File: config.mk
export PLATFORM = ihp-sg13g2
export DESIGN_NAME = rgb_to_yuv_encoder
export DESIGN_NICKNAME = d
export VERILOG_FILES = /design/src/rtl/rgb_to_yuv_encoder.sv
export SDC_FILE = /design/constraint.sdc
export NUM_CORES = 1
export LEC_CHECK = 0
export BUFFER_PORTS_ARGS = -buffer_cell sg13g2_buf_4
export CORE_MARGIN = 22
export CORE_UTILIZATION = 50
export CTS_CLUSTER_SIZE = 5
export DETAILED_ROUTE_END_ITERATION = 10
export GPL_ROUTABILITY_DRIVEN = 0
export PLACE_DENSITY_LB_ADDON = 0.15
export SETUP_SLACK_MARGIN = 0.3
export SYNTH_ARGS = -nofsm -noshare
export SYNTH_HDL_FRONTEND = slang
export SYNTH_SLANG_ARGS = --single-unit
File: constraint.sdc
create_clock -name CLOCK_50_I -period 7.3 [get_ports CLOCK_50_I]
set_clock_uncertainty 0.1 [all_clocks]
set_input_delay 0.365 -clock CLOCK_50_I [delete_from_list [all_inputs] [get_ports CLOCK_50_I]]
set_output_delay 0.365 -clock CLOCK_50_I [all_outputs]
set_load 0.03 [all_outputs]
File: src/rtl/rgb_to_yuv_encoder.sv
// rgb_to_yuv_encoder: reads packed RGB pixels from SRAM four at a time,
// converts them to YUV with one shared converter, averages U/V over
// horizontal pixel pairs and writes the Y, U and V planes back to SRAM.
module rgb_to_yuv_encoder #(
  parameter logic [17:0] RGB_BASE   = 18'd146944,
  parameter logic [17:0] Y_BASE     = 18'd0,
  parameter logic [17:0] U_BASE     = 18'd38400,
  parameter logic [17:0] V_BASE     = 18'd57600,
  parameter logic [14:0] NUM_GROUPS = 15'd19200
) (
  input  logic        CLOCK_50_I,
  input  logic        Reset,
  input  logic        enc_start,
  output logic        enc_done,
  output logic [17:0] SRAM_address,
  output logic [15:0] SRAM_write_data,
  output logic        SRAM_we_n,
  input  logic [15:0] SRAM_read_data
);

  localparam logic [3:0] S_IDLE  = 4'd0;
  localparam logic [3:0] S_RD0   = 4'd1;
  localparam logic [3:0] S_RD1   = 4'd2;
  localparam logic [3:0] S_RD2   = 4'd3;
  localparam logic [3:0] S_RD3   = 4'd4;
  localparam logic [3:0] S_RD4   = 4'd5;
  localparam logic [3:0] S_RD5   = 4'd6;
  localparam logic [3:0] S_WAIT0 = 4'd7;
  localparam logic [3:0] S_WAIT1 = 4'd8;
  localparam logic [3:0] S_CALC  = 4'd9;
  localparam logic [3:0] S_WR_Y0 = 4'd10;
  localparam logic [3:0] S_WR_Y1 = 4'd11;
  localparam logic [3:0] S_WR_U  = 4'd12;
  localparam logic [3:0] S_WR_V  = 4'd13;

  logic [3:0]  state;
  logic [14:0] g;
  logic [17:0] g_ext;
  logic [17:0] rgb_group_addr;
  logic        last_group;

  logic [15:0] rd_word [6];
  logic [7:0]  y_pix [4];
  logic [7:0]  u_pix [4];
  logic [7:0]  v_pix [4];

  logic        cvt_en;
  logic [1:0]  cvt_idx;
  logic [7:0]  cvt_r, cvt_g, cvt_b;
  logic signed [17:0] r_s, g_s, b_s;
  logic signed [17:0] y_sum, u_sum, v_sum;
  logic [7:0]  y_val, u_val, v_val;

  logic [8:0]  ua_sum, ub_sum, va_sum, vb_sum;

  // Saturate a signed intermediate to the 0..255 pixel range.
  function automatic logic [7:0] clip8(input logic signed [17:0] x);
    if (x < 18'sd0)
      return 8'd0;
    else if (x > 18'sd255)
      return 8'hFF;
    else
      return x[7:0];
  endfunction

  assign g_ext          = {3'd0, g};
  assign rgb_group_addr = RGB_BASE + (g_ext << 2) + (g_ext << 1);
  assign last_group     = (g == NUM_GROUPS - 15'd1);

  // Route the bytes of whichever pixel has just become complete into the converter.
  always_comb begin
    cvt_en  = 1'b0;
    cvt_idx = 2'd0;
    cvt_r   = 8'd0;
    cvt_g   = 8'd0;
    cvt_b   = 8'd0;
    case (state)
      S_RD4: begin
        cvt_en  = 1'b1;
        cvt_idx = 2'd0;
        cvt_r   = rd_word[0][15:8];
        cvt_g   = rd_word[0][7:0];
        cvt_b   = rd_word[1][15:8];
      end
      S_RD5: begin
        cvt_en  = 1'b1;
        cvt_idx = 2'd1;
        cvt_r   = rd_word[1][7:0];
        cvt_g   = rd_word[2][15:8];
        cvt_b   = rd_word[2][7:0];
      end
      S_WAIT1: begin
        cvt_en  = 1'b1;
        cvt_idx = 2'd2;
        cvt_r   = rd_word[3][15:8];
        cvt_g   = rd_word[3][7:0];
        cvt_b   = rd_word[4][15:8];
      end
      S_CALC: begin
        cvt_en  = 1'b1;
        cvt_idx = 2'd3;
        cvt_r   = rd_word[4][7:0];
        cvt_g   = rd_word[5][15:8];
        cvt_b   = rd_word[5][7:0];
      end
      default: begin
        cvt_en = 1'b0;
      end
    endcase
  end

  assign r_s = $signed({10'd0, cvt_r});
  assign g_s = $signed({10'd0, cvt_g});
  assign b_s = $signed({10'd0, cvt_b});

  assign y_sum = 18'sd66 * r_s + 18'sd129 * g_s + 18'sd25 * b_s + 18'sd128;
  assign u_sum = 18'sd112 * b_s - 18'sd38 * r_s - 18'sd74 * g_s + 18'sd128;
  assign v_sum = 18'sd112 * r_s - 18'sd94 * g_s - 18'sd18 * b_s + 18'sd128;

  assign y_val = clip8((y_sum >>> 8) + 18'sd16);
  assign u_val = clip8((u_sum >>> 8) + 18'sd128);
  assign v_val = clip8((v_sum >>> 8) + 18'sd128);

  assign ua_sum = {1'b0, u_pix[0]} + {1'b0, u_pix[1]} + 9'd1;
  assign ub_sum = {1'b0, u_pix[2]} + {1'b0, u_pix[3]} + 9'd1;
  assign va_sum = {1'b0, v_pix[0]} + {1'b0, v_pix[1]} + 9'd1;
  assign vb_sum = {1'b0, v_pix[2]} + {1'b0, v_pix[3]} + 9'd1;

  // Capture each RGB word two cycles after its address was issued.
  always_ff @(posedge CLOCK_50_I or posedge Reset) begin
    if (Reset) begin
      for (int i = 0; i < 6; i++) rd_word[i] <= 16'd0;
    end else begin
      case (state)
        S_RD2:   rd_word[0] <= SRAM_read_data;
        S_RD3:   rd_word[1] <= SRAM_read_data;
        S_RD4:   rd_word[2] <= SRAM_read_data;
        S_RD5:   rd_word[3] <= SRAM_read_data;
        S_WAIT0: rd_word[4] <= SRAM_read_data;
        S_WAIT1: rd_word[5] <= SRAM_read_data;
        default: rd_word[0] <= rd_word[0];
      endcase
    end
  end

  // Register the converted pixel into its slot within the group.
  always_ff @(posedge CLOCK_50_I or posedge Reset) begin
    if (Reset) begin
      for (int i = 0; i < 4; i++) begin
        y_pix[i] <= 8'd0;
        u_pix[i] <= 8'd0;
        v_pix[i] <= 8'd0;
      end
    end else if (cvt_en) begin
      y_pix[cvt_idx] <= y_val;
      u_pix[cvt_idx] <= u_val;
      v_pix[cvt_idx] <= v_val;
    end
  end

  // Sequence the fixed 13-cycle group and register the SRAM outputs for the next state.
  always_ff @(posedge CLOCK_50_I or posedge Reset) begin
    if (Reset) begin
      state           <= S_IDLE;
      g               <= 15'd0;
      SRAM_address    <= 18'd0;
      SRAM_write_data <= 16'd0;
      SRAM_we_n       <= 1'b1;
      enc_done        <= 1'b0;
    end else begin
      enc_done  <= 1'b0;
      SRAM_we_n <= 1'b1;
      case (state)
        S_IDLE: begin
          if (enc_start) begin
            g            <= 15'd0;
            SRAM_address <= RGB_BASE;
            state        <= S_RD0;
          end
        end
        S_RD0: begin
          SRAM_address <= SRAM_address + 18'd1;
          state        <= S_RD1;
        end
        S_RD1: begin
          SRAM_address <= SRAM_address + 18'd1;
          state        <= S_RD2;
        end
        S_RD2: begin
          SRAM_address <= SRAM_address + 18'd1;
          state        <= S_RD3;
        end
        S_RD3: begin
          SRAM_address <= SRAM_address + 18'd1;
          state        <= S_RD4;
        end
        S_RD4: begin
          SRAM_address <= SRAM_address + 18'd1;
          state        <= S_RD5;
        end
        S_RD5:   state <= S_WAIT0;
        S_WAIT0: state <= S_WAIT1;
        S_WAIT1: state <= S_CALC;
        S_CALC: begin
          SRAM_address    <= Y_BASE + (g_ext << 1);
          SRAM_write_data <= {y_pix[0], y_pix[1]};
          SRAM_we_n       <= 1'b0;
          state           <= S_WR_Y0;
        end
        S_WR_Y0: begin
          SRAM_address    <= SRAM_address + 18'd1;
          SRAM_write_data <= {y_pix[2], y_pix[3]};
          SRAM_we_n       <= 1'b0;
          state           <= S_WR_Y1;
        end
        S_WR_Y1: begin
          SRAM_address    <= U_BASE + g_ext;
          SRAM_write_data <= {ua_sum[8:1], ub_sum[8:1]};
          SRAM_we_n       <= 1'b0;
          state           <= S_WR_U;
        end
        S_WR_U: begin
          SRAM_address    <= V_BASE + g_ext;
          SRAM_write_data <= {va_sum[8:1], vb_sum[8:1]};
          SRAM_we_n       <= 1'b0;
          enc_done        <= last_group;
          state           <= S_WR_V;
        end
        S_WR_V: begin
          if (last_group) begin
            state <= S_IDLE;
          end else begin
            g            <= g + 15'd1;
            SRAM_address <= rgb_group_addr + 18'd6;
            state        <= S_RD0;
          end
        end
        default: state <= S_IDLE;
      endcase
    end
  end

endmodule
==> run metrics, run 1 <==
simple-gate share of the synthesized area=0.236; Max transition margin=0.643; Buffers on Ports=54; Post-DRT Antenna Nets=0; max-fanout violation count=0; most common cell after layout, fill and taps aside=o21ai_1; CP Launch Type=flip-flop; WL/cell=32.4 µm; Post-Syn Area=45,300 µm²; worst setup path start=state[3]; cts hold-fix bufs=0; crit path kind=reg2reg; number of synthesized register bits=247; worst min path class=in2reg; xor and xnor area share after synthesis=0.0990; DRT Pass-1 Iters=5; Synth area leaders=dfrbpq_1 (27%), xnor2_1 (8.2%), mux2_1 (7.7%); GRT Total Usage=0.118; number of DRC markers in iteration 0=1,969; delay of the slowest cell on the worst path=0.49 ns; WL final=109 mm; initial antenna violation count=0; most frequent cells in the layout=o21ai_1 (341), buf_1 (321), nand2_1 (269); Clock Sink Count=247; setup TNS=0 ns; reg2reg path depth=24; Synth Warn #=1; post-cts repair resize count=0; TritonCTS clock tree=done; compound-gate portion of the synthesized area=0.206; # Max-Cap Violations=0; Die X=345 µm; worst-path cell chain=buf_1 > buf_1 > and2_1 > a22oi_1 > o21ai_1 > buf_1 > buf_1 > buf_1 > o21ai_1 > a221oi_1 > nand3b_1 > xnor2_1 > a221oi_1 > o21ai_1 > nor2_1 > a221oi_1 > inv_1 > buf_1 > nor2_1 > a221oi_1 > and3_1 > a221oi_1 > nand4_1 > nand3_1; multiplexer area fraction after synthesis=0.0786; post-synthesis sequential area ratio=0.267; TritonCTS Buffers=59; largest net degree at the start of global routing=9; FF-to-FF setup slack=1.54 ns; Clock Path Buffers=3; share of cells above drive strength 1=0.0492; crit path max-delay cell type=o21ai_1; min cycle time layout=5.76 ns; number of global-route vias before repair=23,677; CP endpoint=u_pix[6]; unique cell type count in the Yosys netlist=41; RSZ-0062 raised after global routing=false; # setup viols final=0; Boundary Pins=55; final slew viol count=0; hpwl dp=88.2 mm; Die H=345 µm; Final period util=0.789; vias per cell=7.37; # DRC=0; Critical Path End Type=flip-flop; Synth Net Count=3,414; Synth top area share=0.267; critical path arrival=5.84 ns; via count=24,889; area leader, netlist=dfrbpq_1; Layout Nets=3,389; remaining global-route overflow=0; post-CTS setup buffers=0; cell depth of the worst hold path=3; Post-Syn Instances=3,395; root buf cell=buf_16; first-pass GRT wire length=167 mm; Tap Count=0; WP data required=7.38 ns; cell mode on critical path=buf_1; H-tree depth=3; Synth Area per Inst=13.3 µm²; Max Fclk=174 MHz; die footprint=119,000 µm²; Clock Pin Slew Worst Setup and Hold Paths=0.03 ns; ys flop type=dfrbpq_1; Slew @ Worst Pin=0.895 ns; Clk Latency, worst-skew pair=0.30 ns; Area Growth Syn to Fin=3.16%; final hold vios=0; Reg2Reg Capture Point=u_pix[6]; number of diodes=0; largest family of logic cells by synthesized area=simple AND/OR/NAND/NOR gates; Worst R2R Start=state[3]; Starting Density=0.504; Critical Path Fanout Max=8; status=finished clean; core area=89,900 µm²; Cell Rows=79
[metrics by stage]
stage	hold WS, ns	worst slack [ns]	util	area (µm²)	std cells
4_1_cts	0.0183	1.53	0.520	46800	3375
3_5_place_dp	0.179	1.60	0.487	43800	3309
3_3_place_gp	0.171	1.74	0.487	43800	3309
5_1_grt	0.0628	1.07	0.520	46800	3375
2_1_floorplan	0.162	2.45	-	45300	3395
6_report	0.176	1.54	0.520	46800	3375
[logic make-up (layout without fill, tap and decap cells)]
group	count (synthesis)	in the layout
AOI/OAI and AO/OA	899	899
and+or+nand+nor	1195	1195
muxes	194	194
buffers and inverters	551	531
DFF	247	247
xor gates and xnor gates	309	309
[worst max-delay path, delay by kind of cell (launching register included)]
family	cells	cell delay [ns]
xor gates and xnor gates	1	0.13
AOI/OAI and AO/OA	9	2.73
and+or+nand+nor	7	0.95
buffers and inverters	7	1.47
DFF	1	0.24
[flip-flops by register name (all words and copies together), names as in the netlist, 4 cells and up]
name	flops
SRAM_address	18
SRAM_write_data	16
g	15
rd_word	96
state	4
u_pix	32
v_pix	32
y_pix	32
[synth_stat cells (7+ instances only)]
cell      number
a21o_1       101
a21oi_1      230
a21oi_2        7
a221oi_1     106
a22oi_1      113
and2_1        86
and3_1        29
and4_1        12
buf_1        259
buf_2        107
buf_4         57
buf_8         36
dfrbpq_1     247
inv_1         87
mux2_1       192
nand2_1      269
nand2b_1      59
nand3_1      158
nand3b_1      35
nand4_1       47
nor2_1       245
nor2_2        11
nor2b_1       24
nor3_1        87
nor4_1        36
o21ai_1      341
or2_1         40
or3_1         18
or4_1         15
xnor2_1      257
xor2_1        52
[how the worst min path moves through the flow]
stage	startpoint	to	slack (ns)
detailed placement	y_pix[14]	y_pix[14]	0.18
finish	SRAM_read_data[0]	rd_word[48]	0.18
global route	SRAM_read_data[7]	rd_word[39]	0.06
floorplan	y_pix[6]	y_pix[6]	0.16
global placement	y_pix[6]	y_pix[6]	0.17
CTS	SRAM_read_data[0]	rd_word[48]	0.02
[layer usage]
layer   part of all wire  track usage  wire length [µm]
Metal2              0.48        0.290             52200
Metal3              0.44        0.184             48000
Metal4             0.082       0.0111              8940
Metal5            0.0014            0               148
[layout make-up]
class / count / area [µm²]
multi-input cells: 2597 / 28100
flip-flops and latches: 247 / 12100
repair buffers: 376 / 3120
inverters: 89 / 488
fillers: 5204 / 43100
clock buffers: 66 / 2970
Power of run 1 is left out: the tool's default activity adds up to more than one toggle a clock period on the data nets, which glitch-free logic cannot reach.
==> run 2, diff against run 1 <==
clock period = 5.7 ns   (was 7.3 ns; I/O delays follow)
==> run 2 against run 1 <==
Against the previous run:
- final area is 0.74% higher
- cell count up 1.2%
- wire length rose by 1.4%
- setup slack worse by 0.96 ns
- sequential share of layout area shrank 0.19 points
- global-route usage up 0.11 points
- core utilization rose by 0.39 points
- register-to-register slack got worse by 0.96 ns
- critical endpoint unchanged
- maximum frequency up 12%
- non-clock buffer count is 42 higher
- critical path depth increased by 3
- via count up 0.83%
==> run metrics, run 2 (synthesized netlist as in run 1, its figures left out) <==
Tap Count=0 (unchanged); setup TNS=0 ns (unchanged); Final period util=0.899 (+0.110); Clock Pin Slew Worst Setup and Hold Paths=0.02 ns (about the same); Area Growth Syn to Fin=3.93%; WP data required=5.77 ns (-1.61 ns); number of DRC markers in iteration 0=1,934 (-1.8%); vias per cell=7.34 (-0.41%); # Max-Cap Violations=0 (unchanged); Boundary Pins=55 (unchanged); Layout Nets=3,431 (+1.2%); final slew viol count=0 (unchanged); CP Launch Type=flip-flop; cell mode on critical path=buf_1; Crit path depth=27 (+13%); status=finished clean; multi-input logic area=28,100 µm² (about the same); max-fanout violation count=0 (unchanged); number of flip-flops in the largest register=96 (unchanged); H-tree depth=3 (unchanged); worst min path class=in2reg; number of global-route vias before repair=23,651 (-0.11%); initial antenna violation count=0 (unchanged); CP bufs+invs=8 (+1); final hold vios=0 (unchanged); crit path max-delay cell type=a221oi_1; cell family with most CP delay=simple AND/OR/NAND/NOR gates; CP endpoint=u_pix[6]; Starting Density=0.504 (unchanged); core area=89,900 µm² (unchanged); Buffers on Ports=54 (unchanged); Critical Path End Type=flip-flop; WL final=111 mm (+1.4%); worst setup path start=state[3]; Max transition margin=0.750 (+0.107); RSZ-0062 raised after global routing=true; Worst R2R Start=state[3]; Reg2Reg Capture Point=u_pix[6]; Critical Path Fanout Max=8 (unchanged); most frequent cells in the layout=buf_1 (348), o21ai_1 (341), nand2_1 (269); TritonCTS Buffers=59 (unchanged); Max Fclk=195 MHz (+12%); Reg area=12,100 µm² (unchanged); delay of the slowest cell on the worst path=0.35 ns (-0.14 ns); TritonCTS clock tree=done; # setup viols final=0 (unchanged); Clk Latency, worst-skew pair=0.29 ns (about the same); Cell Rows=79 (unchanged); GRT Total Usage=0.119 (+0.00109); min cycle time layout=5.12 ns (-0.637 ns); worst hold slack=0.109 ns (-0.0667 ns); Biggest register=rd_word; crit path kind=reg2reg; critical path arrival=5.20 ns (-0.64 ns); # DRC=0 (unchanged); die footprint=119,000 µm² (unchanged); first-pass GRT wire length=168 mm (+0.82%); number of diodes=0 (unchanged); reg2reg path depth=27 (+13%); Slew @ Worst Pin=0.626 ns (-0.269 ns); Layout fillers=5,188 (-0.31%); Post-DRT Antenna Nets=0 (unchanged); most common cell after layout, fill and taps aside=buf_1; FF-to-FF setup slack=0.58 ns (-0.96 ns); Die H=345 µm (unchanged); Die X=345 µm (unchanged); DRT Pass-1 Iters=5 (unchanged); remaining global-route overflow=0 (unchanged); root buf cell=buf_16; share of cells above drive strength 1=0.0536 (+0.00437); WL/cell=32.5 µm (+0.20%); Clock Path Buffers=3 (unchanged); hpwl dp=89.6 mm (+1.5%); largest net degree at the start of global routing=9 (unchanged); via count=25,095 (+0.83%); Clock Sink Count=247 (unchanged)
run 2: cell types whose count changed in the layout (fill, tap and decap cells not counted):
cell,previous run,this run
buf_1,321,348
buf_2,1,15
buf_4,54,55
nor2_1,245,244
nor2_2,11,12
nor3_1,87,86
nor3_2,6,7
run 2: per-layer routing:
layer	GRT usage	vias up	wire length, µm
Metal3	0.188	1181	49100
Metal1	-	12004	-
Metal2	0.293	11876	53000
Metal5	0.000692	-	383
Metal4	0.00668	34	8380
run 2: layout make-up:
| type | count | share of cell area |
|---|---|---|
| Multi-Input combinational cell | 2597 | 0.596 |
| Sequential cell | 247 | 0.257 |
| Timing Repair Buffer | 418 | 0.0735 |
| Clock buffer | 66 | 0.0631 |
| Inverter | 89 | 0.0104 |
run 2: metrics by stage:
step / instance area [µm²] / utilization / std cells / worst slack, ns
floorplan: 45300 / - / 3395 / 0.932
global placement: 43900 / 0.488 / 3321 / 0.572
detailed placement: 43900 / 0.488 / 3321 / 0.442
CTS: 46800 / 0.521 / 3387 / 0.440
global route: 47100 / 0.524 / 3417 / 0.280
finish: 47100 / 0.524 / 3417 / 0.577
run 2: repair_timing:
item / in CTS / in global routing
setup buffers: 0 / 30
endpoints found under the setup margin: 0 / 32
hold buffers: 0 / 0
gates resized for setup: 0 / 3
run 2: worst min-delay path by stage:
stage                                   from          end  slack, ns  depth (start not counted)
after floorplan                     y_pix[6]     y_pix[6]       0.16                          2
after global placement              y_pix[6]     y_pix[6]       0.17                          2
after detailed placement            y_pix[6]     y_pix[6]       0.18                          2
after CTS                  SRAM_read_data[0]  rd_word[48]       0.03                          3
after global routing      SRAM_read_data[15]  rd_word[95]       0.02                          2
final                      SRAM_read_data[0]  rd_word[48]       0.11                          3
run 2: tightest hold or removal path: cells and delay by family:
family / cells / cell delay, ns
compound gates: 1 / 0.05
simple gates: 1 / 0.04
buf+inv: 1 / 0.08
Power of run 2 is left out for the same reason.
==> run 3, diff against run 2 <==
CELL_PAD_IN_SITES_DETAIL_PLACEMENT = 1   (was default)
CELL_PAD_IN_SITES_GLOBAL_PLACEMENT = 1   (was default)
==> run 3 against run 2 <==
Against the previous run:
- setup slack improved by 0.041 ns
- flip-flop and latch count unchanged
- die area stayed put
- non-clock buffer count decreased by 8
- cell count fell by 0.23%
- clock-buffer cell count is the same
- wire length up 11%
- global-route usage increased by 1.3 points
- critical path type unchanged
- critical endpoint unchanged
- highest routed layer unchanged
==> run metrics, run 3 (synthesized netlist as in run 1, its figures left out) <==
TritonCTS clock tree=done; vias per cell=7.40 (+0.77%); core area=89,900 µm² (unchanged); Max Fclk=197 MHz (+0.80%); most frequent cells in the layout=buf_1 (343), o21ai_1 (341), nand2_1 (269); # DRC=0 (unchanged); reg2reg path depth=26 (-3.7%); Reg2Reg Capture Point=u_pix[6]; setup TNS=0 ns (unchanged); number of DRC markers in iteration 0=1,756 (-9.2%); Max transition margin=0.731 (-0.0192); DR WL Metal4=7.20 mm (-14%); Layout Nets=3,423 (-0.23%); Clk Latency, worst-skew pair=0.29 ns (about the same); most common cell after layout, fill and taps aside=buf_1; crit path kind=reg2reg; worst setup path start=state[1]; worst min path class=in2reg; min cycle time layout=5.08 ns (-0.0407 ns); Final period util=0.892 (-0.00714); status=finished clean; root buf cell=buf_16; Cell Count, Final, Fillers Out=3,409 (-0.23%); Inst Count DP=3,326 (+0.15%); GRT Total Usage=0.132 (+0.0130); Clock Pin Slew Worst Setup and Hold Paths=0.02 ns (about the same); Starting Density=0.504 (unchanged); Critical Path Fanout Max=8 (unchanged); number of diodes=0 (unchanged); TritonCTS Buffers=59 (unchanged); RSZ-0062 raised after global routing=false; critical path arrival=5.15 ns (-0.05 ns); cell depth of the worst hold path=3 (unchanged); Tap Count=0 (unchanged); FF-to-FF setup slack=0.62 ns (+0.04 ns); max-fanout violation count=0 (unchanged); Metal3 wire len=53.5 mm (+9.0%); # setup viols final=0 (unchanged); initial antenna violation count=0 (unchanged); via count=25,228 (+0.53%); Worst R2R Start=state[1]; final hold vios=0 (unchanged); Clock Path Buffers=3 (unchanged); WL Metal2=61.5 mm (+16%); share of cells above drive strength 1=0.0528 (-0.000754); Post-DRT Antenna Nets=0 (unchanged); final core occ=0.524 (about the same); largest net degree at the start of global routing=9 (unchanged); Slew @ Worst Pin=0.674 ns (+0.0481 ns); cts hold-fix bufs=0 (unchanged); WL/cell=35.9 µm (+11%); hpwl dp=98.5 mm (+10%); WL final=123 mm (+11%); Max Used Layer=Metal5; number of global-route vias before repair=25,049 (+5.9%); DRT Pass-1 Iters=5 (unchanged); Die H=345 µm (unchanged); Cell Rows=79 (unchanged); Buffers on Ports=54 (unchanged); remaining global-route overflow=0 (unchanged); # Max-Cap Violations=0 (unchanged); number of flip-flops in the largest register=96 (unchanged); first-pass GRT wire length=185 mm (+10%); Biggest register=rd_word; H-tree depth=3 (unchanged); Critical Path End Type=flip-flop; Area Growth Syn to Fin=3.88% (about the same); final slew viol count=0 (unchanged); Boundary Pins=55 (unchanged); die footprint=119,000 µm² (unchanged); CP endpoint=u_pix[6]; CP Launch Type=flip-flop; WP data required=5.77 ns (about the same); Die X=345 µm (unchanged); Clock Sink Count=247 (unchanged)
run 3: cell types whose count changed in the layout (fill, tap and decap cells not counted), sizes merged:
cell,previous run,this run
buf,484,476
run 3: critical path, stage by stage, from the launching register on:
cell,delay [ns]
dfrbpq_1,0.26
buf_1,0.18
buf_1,0.21
nor2_1,0.25
nand3_1,0.22
nand3_1,0.25
buf_1,0.22
buf_1,0.24
nand3_1,0.21
a22oi_1,0.12
o21ai_1,0.11
a21o_2,0.21
a221oi_1,0.28
o21ai_1,0.19
and2_1,0.13
a21o_1,0.17
nand2b_1,0.20
a221oi_1,0.19
buf_2,0.15
buf_1,0.17
nor3_1,0.09
nor4_1,0.17
nand3_1,0.24
buf_1,0.16
or2_1,0.12
a21o_1,0.11
nand3_1,0.04
run 3: per-layer routing:
metal	GRT usage	vias up
Metal3	0.206	958
Metal5	0.000721	-
Metal1	-	11991
Metal4	0.00826	21
Metal2	0.328	12258
run 3: what timing repair did:
action,4_1_cts,5_1_grt
setup endpoints to repair,0,28
setup buffers,0,17
resized for setup,0,2
hold endpoints to repair,0,0
run 3: through the flow:
step / instance area (µm²) / setup WS (ns) / hold slack, ns
after floorplan: 45300 / 0.932 / 0.162
after global placement: 43900 / 0.777 / 0.172
after detailed placement: 43900 / 0.521 / 0.179
after CTS: 46900 / 0.533 / 0.0599
after global routing: 47100 / 0.313 / 0.00216
final: 47100 / 0.617 / 0.100
run 3: final cells by class:
class                      instances  area (µm²)
timing repair buffer             410        3440
multi-input combinational       2597       28100
sequential                       247       12100
clock buffer                      66        2970
fill                            6356       42800
inverter                          89         488
run 3: how the worst min path moves through the flow:
stage	start	end	slack [ns]
floorplan	y_pix[6]	y_pix[6]	0.16
global placement	y_pix[6]	y_pix[6]	0.17
detailed placement	y_pix[6]	y_pix[6]	0.18
CTS	SRAM_read_data[0]	rd_word[48]	0.06
global route	SRAM_read_data[15]	rd_word[63]	0.002
finish	SRAM_read_data[0]	rd_word[48]	0.10
Power of run 3 is left out for the same reason.
